### src/rtl/fill_ctrl.sv
// Bottle-filling sequencer: owns the BCD target, per-bottle and batch pill counts,
// bottle sequencing with a timed swap gap, the batch alarm and the display page select.
module fill_ctrl #(
    parameter int PAGE_TICKS = 100,
    parameter int SWAP_TICKS = 8,
    parameter int BOTTLES    = 10
) (
    input  logic       CLK,
    input  logic       RST,
    input  logic       start,
    input  logic       pause,
    input  logic       pill,
    input  logic       key_mode,
    input  logic       key_sel,
    input  logic       key_up,
    output logic [3:0] max2,
    output logic [3:0] max1,
    output logic [3:0] ten,
    output logic [3:0] one,
    output logic [3:0] seqH,
    output logic [3:0] seqL,
    output logic [3:0] now2,
    output logic [3:0] now1,
    output logic       SET,
    output logic       EN_work,
    output logic       EN_set,
    output logic       print1,
    output logic       motor,
    output logic       alarm
);

    localparam int PW = $clog2(PAGE_TICKS + 1);
    localparam int SW = $clog2(SWAP_TICKS + 1);
    localparam logic [PW-1:0] PAGE_LAST = PW'(PAGE_TICKS - 1);
    localparam logic [SW-1:0] SWAP_LAST = SW'(SWAP_TICKS - 1);
    localparam logic [6:0]    BOTTLES_B = 7'(BOTTLES);

    typedef enum logic [2:0] {
        S_IDLE,
        S_SETUP,
        S_RUN,
        S_SWAP,
        S_DONE
    } state_t;

    state_t          r_state;
    state_t          w_stateNext;
    logic            r_pillD;
    logic [PW-1:0]   r_pageCnt;
    logic [SW-1:0]   r_swapCnt;

    logic            w_pillEdge;
    logic            w_count;
    logic [7:0]      w_cntInc;
    logic            w_hitTarget;
    logic            w_swapDone;
    logic [6:0]      w_seqBin;
    logic            w_lastBottle;
    logic            w_targetZero;

    logic [7:0]      w_maxN;
    logic [7:0]      w_cntN;
    logic [7:0]      w_seqN;
    logic [7:0]      w_nowN;
    logic            w_setN;
    logic            w_enWorkN;
    logic            w_enSetN;
    logic            w_motorN;
    logic            w_alarmN;
    logic            w_print1N;
    logic [PW-1:0]   w_pageCntN;

    function automatic logic [3:0] bcdInc(input logic [3:0] d);
        return (d >= 4'd9) ? 4'd0 : d + 4'd1;
    endfunction

    function automatic logic [7:0] bcd2Inc(input logic [7:0] v);
        return (v[3:0] >= 4'd9) ? {bcdInc(v[7:4]), 4'd0} : {v[7:4], v[3:0] + 4'd1};
    endfunction

    assign w_pillEdge   = pill & ~r_pillD;
    assign w_count      = (r_state == S_RUN) && w_pillEdge && !pause;
    assign w_cntInc     = bcd2Inc({ten, one});
    assign w_hitTarget  = w_count && (w_cntInc == {max2, max1});
    assign w_swapDone   = (r_state == S_SWAP) && (r_swapCnt == SWAP_LAST);
    assign w_seqBin     = 7'(seqH) * 7'd10 + 7'(seqL);
    assign w_lastBottle = (w_seqBin == BOTTLES_B);
    assign w_targetZero = ({max2, max1} == 8'h00);

    always_ff @(posedge CLK or posedge RST) begin
        if (RST) begin
            r_state <= S_IDLE;
        end else begin
            r_state <= w_stateNext;
        end
    end

    // start outranks key_mode in IDLE; a zero target never launches a batch
    always_comb begin
        w_stateNext = r_state;
        case (r_state)
            S_IDLE: begin
                if (start && !w_targetZero) begin
                    w_stateNext = S_RUN;
                end else if (key_mode) begin
                    w_stateNext = S_SETUP;
                end
            end
            S_SETUP: begin
                if (key_mode) begin
                    w_stateNext = S_IDLE;
                end
            end
            S_RUN: begin
                if (w_hitTarget) begin
                    w_stateNext = S_SWAP;
                end
            end
            S_SWAP: begin
                if (w_swapDone) begin
                    w_stateNext = w_lastBottle ? S_DONE : S_RUN;
                end
            end
            S_DONE: begin
                if (start) begin
                    w_stateNext = S_IDLE;
                end
            end
            default: w_stateNext = S_IDLE;
        endcase
    end

    // Next values for every registered output; flags follow the next state so they
    // change on the same edge as the state itself
    always_comb begin
        w_maxN     = {max2, max1};
        w_cntN     = {ten, one};
        w_seqN     = {seqH, seqL};
        w_nowN     = {now2, now1};
        w_setN     = SET;
        w_pageCntN = r_pageCnt;
        w_print1N  = print1;
        case (r_state)
            S_IDLE: begin
                if (w_stateNext == S_RUN) begin
                    w_cntN = 8'h00;
                    w_nowN = 8'h00;
                    w_seqN = 8'h01;
                end
            end
            S_SETUP: begin
                if (key_sel) begin
                    w_setN = ~SET;
                end
                if (key_up) begin
                    if (SET) begin
                        w_maxN = {max2, bcdInc(max1)};
                    end else begin
                        w_maxN = {bcdInc(max2), max1};
                    end
                end
            end
            S_RUN: begin
                if (w_count) begin
                    w_cntN = w_cntInc;
                    w_nowN = bcd2Inc({now2, now1});
                end
            end
            S_SWAP: begin
                if (w_swapDone && !w_lastBottle) begin
                    w_seqN = bcd2Inc({seqH, seqL});
                    w_cntN = 8'h00;
                end
            end
            default: ;
        endcase
        w_enWorkN = (w_stateNext == S_SETUP) || (w_stateNext == S_RUN) || (w_stateNext == S_SWAP);
        w_enSetN  = (w_stateNext == S_RUN) || (w_stateNext == S_SWAP);
        w_motorN  = (w_stateNext == S_RUN) && !pause;
        w_alarmN  = (w_stateNext == S_DONE);
        if ((w_stateNext == S_IDLE) || (w_stateNext == S_SETUP) || (r_state == S_IDLE)) begin
            w_pageCntN = '0;
            w_print1N  = 1'b0;
        end else if (r_pageCnt == PAGE_LAST) begin
            w_pageCntN = '0;
            w_print1N  = ~print1;
        end else begin
            w_pageCntN = r_pageCnt + PW'(1);
        end
    end

    // The swap timer only runs in SWAP, so it is always zero on SWAP entry
    always_ff @(posedge CLK or posedge RST) begin
        if (RST) begin
            r_pillD      <= 1'b0;
            r_pageCnt    <= '0;
            r_swapCnt    <= '0;
            {max2, max1} <= 8'h30;
            {ten, one}   <= 8'h00;
            {seqH, seqL} <= 8'h00;
            {now2, now1} <= 8'h00;
            SET          <= 1'b0;
            EN_work      <= 1'b0;
            EN_set       <= 1'b0;
            print1       <= 1'b0;
            motor        <= 1'b0;
            alarm        <= 1'b0;
        end else begin
            r_pillD      <= pill;
            r_pageCnt    <= w_pageCntN;
            r_swapCnt    <= (r_state == S_SWAP) ? r_swapCnt + SW'(1) : '0;
            {max2, max1} <= w_maxN;
            {ten, one}   <= w_cntN;
            {seqH, seqL} <= w_seqN;
            {now2, now1} <= w_nowN;
            SET          <= w_setN;
            EN_work      <= w_enWorkN;
            EN_set       <= w_enSetN;
            print1       <= w_print1N;
            motor        <= w_motorN;
            alarm        <= w_alarmN;
        end
    end

endmodule
### config.mk
export PLATFORM = asap7
export DESIGN_NAME = fill_ctrl
export DESIGN_NICKNAME = d
export VERILOG_FILES = /design/src/rtl/fill_ctrl.sv
export SDC_FILE = /design/constraint.sdc
export NUM_CORES = 1
export LEC_CHECK = 0
export BUFFER_PORTS_ARGS = -buffer_cell BUFx2_ASAP7_75t_R
export CAP_MARGIN = 15
export CORE_AREA = 1.2 1.2 12.7 12.9
export CORNER = TC
export DETAILED_ROUTE_END_ITERATION = 16
export DIE_AREA = 0 0 13.9 14.1
export PLACE_DENSITY = 0.63
export SKIP_CTS_REPAIR_TIMING = 1
export SKIP_LAST_GASP = 1
export SLEW_MARGIN = 5
export SYNTH_ARGS = -nofsm -noshare
export SYNTH_HDL_FRONTEND = slang
export SYNTH_SLANG_ARGS = --single-unit
### constraint.sdc
# times in ps, capacitances in fF
create_clock -name CLK -period 345 [get_ports CLK]
set_clock_uncertainty 10 [all_clocks]
set_input_delay 0 -clock CLK [delete_from_list [all_inputs] [get_ports CLK]]
set_output_delay 0 -clock CLK [all_outputs]
set_load 3 [all_outputs]
# Word level (Yosys, flattened, before mapping)
# Cells that the tools add are included.
# classes
order_cmp	8
add_sub_neg	11
eq_ne	17
bitwise_logic	4
reduce_logical	30
n_mux	30
multipliers	1
# op_table
operator	n
8-bit 2-to-1 mux	9
4-bit by 1-bit adder with 4-bit output, second input constant	9
4-bit greater-or-equal comparator, second input constant	8
8-bit one-hot mux with 2 select lines	2
4-bit 2-to-1 mux	6
8-bit one-hot mux with 3 select lines	1
3-bit 2-to-1 mux	7
3-bit one-hot mux with 5 select lines	1
7-bit 2-to-1 mux	2
3-bit by 2-bit == test with 1-bit output, second input constant	4
3-bit AND reduction	4
4-bit AND reduction	3
8-bit == test	1
8-bit logical NOT	1
2-bit inequality test, second input constant	4
7-bit by 1-bit adder with 7-bit output, second input constant	1
7-bit by 4-bit adder with 7-bit output	1
7-bit by 4-bit == test with 1-bit output, second input constant	1
7-bit == test, second input constant	1
1-bit logical AND	7
3-bit by 1-bit == test with 1-bit output, second input constant	2
3-bit == test, second input constant	2
3-bit logical NOT	2
4-bit by 3-bit multiplier with 6-bit output, second input constant	1
10 further kinds	21
# totals
wordCells	119
in_bits	8
output_inout_bits	38
ff_bits	53

# Logic depth before layout (Yosys ltp)
# depth
word_depth	11
ltp_mapped	8
depth_no_buf	6

# Least setup slack after synthesis
# OpenSTA, ideal clock, no wires.
# synth_path
kind	reg2reg
start	register seqL[2]
end	register r_pageCnt[2]
arrival_time_ps	285.2
stages_incl_launch_ff	7
n_path_buf	0
setup_ps	24.5
required_time_ps	310.5
slack_ps	25.4
period_less_slack_ps	319.6
cell_sequence	DFFASRHQNx1 INVx1 AND4x1 OR3x1 AND3x1 AO221x2 AND5x1
# synth_between
elab_chain_cells	9
word_cells_on_any_way	10
classes_between	add/sub: 1; eq/ne: 2; mux: 4; reduce/logical: 3
# synth_lines
item	line	text
from (decl)	21	output logic [3:0] seqL,
from (signal assigned)	214	{seqH, seqL} <= w_seqN;
7-bit by 4-bit adder with 7-bit output *	86	assign w_seqBin = 7'(seqH) * 7'd10 + 7'(seqL);
7-bit by 4-bit == test with 1-bit output *	87	assign w_lastBottle = (w_seqBin == BOTTLES_B);
3-bit 2-to-1 mux *	121	w_stateNext = w_lastBottle ? S_DONE : S_RUN;
3-bit 2-to-1 mux *	120	if (w_swapDone) begin
3-bit one-hot mux with 5 select lines *	101	case (r_state)
3-bit by 1-bit == test with 1-bit output or 3-bit logical NOT (tied branches)	181	if ((w_stateNext == S_IDLE) || (w_stateNext == S_SETUP) || (r_state == S_IDLE)) begin
1-bit logical OR * (2 in a row)	181	
7-bit 2-to-1 mux *	181	
via w_pageCntN[2]	71	logic [PW-1:0] w_pageCntN;
to (signal assigned)	210	r_pageCnt <= w_pageCntN;
to (decl)	49	logic [PW-1:0] r_pageCnt;
# The timed path passes the listed nets; every way through them passes the cells marked *.
# A chain may end at the register's enable or synchronous reset.

# Worst setup path after layout
# layout_path
start	register one[0]
end	register motor
# layout_between
elab_chain_cells	8
word_cells_on_any_way	9
classes_between	add/sub: 1; order compare: 1; eq/ne: 2; mux: 3; reduce/logical: 2
# layout_lines
item	line	text
from (decl)	19	output logic [3:0] one,
from (signal assigned)	213	{ten, one} <= w_cntN;
4-bit by 1-bit adder with 4-bit output or 4-bit greater-or-equal comparator (tied branches)	78	return (v[3:0] >= 4'd9) ? {bcdInc(v[7:4]), 4'd0} : {v[7:4], v[3:0] + 4'd1};
8-bit 2-to-1 mux *	78	
8-bit == test *	84	assign w_hitTarget = w_count && (w_cntInc == {max2, max1});
1-bit logical AND *	84	
3-bit 2-to-1 mux *	115	if (w_hitTarget) begin
3-bit one-hot mux with 5 select lines *	101	
3-bit by 2-bit == test with 1-bit output *	179	w_motorN = (w_stateNext == S_RUN) && !pause;
1-bit logical AND *	179	
via w_motorN	68	logic w_motorN;
to (signal assigned)	220	motor <= w_motorN;
to (decl)	28	output logic motor,
# Marked as above.

==> impl_metrics.py <==
metrics = {
    "status": {
        "status": "finished, final reports clean",
    },
    "global_routing": {
        "grt_pass1_wl_microns": 1730,
        "grt_pass1_vias": 3557,
        "globalRouteTotalUtil_pct": 6.75,
        "grt_max_degree": 28,
        "gr-total-overflow": 0,
    },
    "worst_setup_path": {
        "rr_worst_depth": 7,
        "cpMostUsedCell": "AND5x1",
        "path_cells": "XOR2x2, AND2x2, XNOR2x2, AND5x1, AND5x1, AOI211x1, BUFx2",
        "r2r_end": "motor",
        "cp_slowest_cell": "DFFASRHQNx1",
        "cp.arrival_ps": 379,
        "critPathMaxStageDelay_ps": 91,
        "cp-end-kind": "flop",
        "timing.rr.start": "one[0]",
        "path_max_fanout": 8,
        "crit_required_ps": 391,
        "startpoint_type": "flop",
        "worstSetupPathType": "flop to flop",
        "ff2ff_setup_slack_ps": 11,
    },
    "sta": {
        "finalSetupViolCount": 0,
        "rsz0062_at_grt": "no",
        "min_period_over_period_pct": 96.7,
        "tightest_slew_ps": 111,
        "max_freq_mhz": 3000,
        "period_minus_slack_ps": 334,
        "drv_slew": 0,
        "maxSlewHeadroom_pct": 65.4,
        "fin_tns_setup_ps": 0,
        "hold_viol": 0,
        "setup_ws_ps": 11.5,
    },
    "pwr": {
        "pwr-share-seq_pct": 32.4,
        "p_sw_w": 0.000346,
        "p_clk_share_pct": 10.2,
        "swShare_pct": 43.0,
        "leakagePower_nw": 48.6,
        "pwr-share-comb_pct": 57.4,
        "powerDensity_nw_per_um2": 12900,
        "p_int_w": 0.000458,
        "p_total_w": 0.000804,
        "ir_drop_uv": 3390,
    },
    "synth": {
        "synthFlopType": "DFFASRHQNx1",
        "yosysWarnings": 1,
        "yosysTopAreaCell": "DFFASRHQNx1",
        "netlist_instances": 376,
        "synth_seq_cells": 51,
        "seq_area_frac_synth_pct": 37.5,
        "syn_area_sq_um": 51.6,
        "ys_types": 40,
        "async_reset_ff_share_pct": 100,
        "syn_area_per_cell_sq_um": 0.137,
        "synthTopCellsByArea": "DFFASRHQNx1 (37%), AO21x1 (5.1%), AND3x1 (4.9%)",
        "synth_top_area_share_pct": 37.5,
    },
    "detailed_routing": {
        "drc": 0,
        "wl_per_cell_microns": 1.83,
        "drtIter0Drc": 125,
        "drt-pass1-iter-count": 4,
        "wirelength_microns": 1080,
        "routed_via_density": 6.81,
        "ant_nets": 0,
        "vias": 3996,
    },
    "finish": {
        "nets": 512,
        "design_area_sq_um": 62.2,
        "syn_to_final_growth_pct": 20.7,
        "nFillCells": 698,
        "antenna_cells": 0,
        "fin_cells": 587,
        "layout-drive-gt1-share_pct": 35.2,
    },
    "floorplanning": {
        "die_x_microns": 13.9,
        "core.rowCount": 42,
        "core_area_sq_um": 130,
        "start_util_pct": 39.7,
        "die_h_microns": 14.1,
        "die-area_sq_um": 196,
        "io_pins": 46,
    },
    "place": {
        "placed_area_sq_um": 60.1,
        "portBuffers": 45,
        "place_hpwl_microns": 815,
        "post-place-ws_ps": 17.6,
        "dpl.cell_count": 560,
        "gp_congestion": 0.544,
    },
    "clock_tree": {
        "clock-sinks": 51,
        "tritoncts": "done",
        "cts_buffers": 5,
        "htree_num_levels": 2,
        "cts_buffer_depth": 2,
        "insertion_delay_ps": 60,
        "path_clk_slew_ps": 27,
        "cts_root_buffer": "BUFx4",
    },
    "hold_path": {
        "hp-start": "key_sel",
        "hold_end": "SET",
        "hp-class": "input pin to flop",
        "min_path_cells": 5,
    },
    "run": {
        "drv_cap": 0,
    },
}
==> registers in the layout, indices dropped and copies added (netlist names), 4 cells and up <==
signal     flops
r_pageCnt      7
max1           4
max2           4
now1           4
now2           4
one            4
r_swapCnt      4
seqH           4
seqL           4
ten            4
==> logic make-up (layout without fill, tap and decap cells) <==
kind of cell	count (synthesis)	count (layout)	share of synthesized area [%]
flip-flops	51	51	37.5
AND/OR/NAND/NOR	139	139	26.2
XOR/XNOR	16	16	5.00
buffers and inverters	70	147	7.94
AO/OA/AOI/OAI	99	99	23.3
other	1	51	0.0848
==> metrics by stage <==
| step | utilization (%) | hold slack, ps |
|---|---|---|
| global placement | 46.3 | -2.07 |
| floorplan | - | -20.4 |
| detailed placement | 46.3 | -2.38 |
| finish | 47.9 | 6.05 |
| global route | 47.9 | 4.02 |
| CTS | 46.8 | -71.3 |
==> cells in the mapped netlist, types with 7 or more instances <==
| library cell | number |
|---|---|
| OR2x2 | 10 |
| NAND2x1 | 10 |
| DFFASRHQNx1 | 51 |
| NOR2x1 | 12 |
| AND4x1 | 20 |
| OR3x1 | 17 |
| XNOR2x2 | 9 |
| OA21x2 | 7 |
| AO32x1 | 8 |
| AO21x1 | 30 |
| BUFx2 | 16 |
| AND2x2 | 21 |
| OAI21x1 | 13 |
| AOI21x1 | 8 |
| AND3x1 | 29 |
| AO221x1 | 9 |
| INVx1 | 40 |
==> worst max-delay path, delay by kind of cell, from the launching register on <==
family	cells	cell delay (ps)
DFF	1	91
and+or+nand+nor	3	111
AOI/OAI and AO/OA	1	22
buffers and inverters	1	24
xor gates and xnor gates	2	70
==> worst max-delay path by stage <==
| stage | depth (start not counted) | from | slack (ps) | endpoint |
|---|---|---|---|---|
| finish | 7 | one[0] | 11 | motor |
| global route | 6 | seqH[1] | 6 | r_pageCnt[6] |
| CTS | 6 | one[0] | 17 | EN_work |
| detailed placement | 6 | seqH[1] | 18 | r_pageCnt[2] |
| global placement | 6 | seqH[1] | 23 | r_pageCnt[2] |
| floorplan | 6 | seqL[2] | 25 | r_pageCnt[2] |
==> power by group through the flow <==
stage / sequential (W) / combinational, W / clock [W]
final: 0.000261 / 0.000462 / 0.0000818
after global routing: 0.000266 / 0.000485 / 0.0000909
after CTS: 0.000261 / 0.000459 / 0.0000851
after detailed placement: 0.000266 / 0.000457 / 0
after global placement: 0.000265 / 0.000455 / 0
after floorplan: 0.000250 / 0.000377 / 0
==> cell type report <==
| type | count | area [sq um] | share of cell area (%) |
|---|---|---|---|
| Sequential cell | 51 | 19.3 | 31.1 |
| Inverter | 46 | 2.13 | 3.42 |
| Tie cell | 51 | 2.23 | 3.58 |
| Tap cell | 84 | 2.45 | 3.94 |
| Clock buffer | 6 | 0.583 | 0.937 |
| Timing Repair Buffer | 95 | 7.41 | 11.9 |
| Multi-Input combinational cell | 254 | 28.1 | 45.2 |
==> placed cells by master (no fill, tap or decap), types with 10 or more instances in the layout <==
| cell | count |
|---|---|
| OR3x1 | 17 |
| DFFASRHQNx1 | 51 |
| TIEHIx1 | 51 |
| OR2x2 | 10 |
| BUFx3 | 28 |
| AND4x1 | 20 |
| BUFx2 | 67 |
| AO21x1 | 30 |
| OAI21x1 | 13 |
| NOR2x1 | 12 |
| INVx1 | 39 |
| AND2x2 | 21 |
| NAND2x1 | 10 |
| AND3x1 | 29 |
==> routing by layer <==
metal	global-route usage [%]	routed length (microns)
M2	15.8	432
M4	2.02	92
M5	1.88	27
M3	13.2	524
M7	0	0
M6	0	0
No activity file was read; power rests on OpenSTA's default activity.
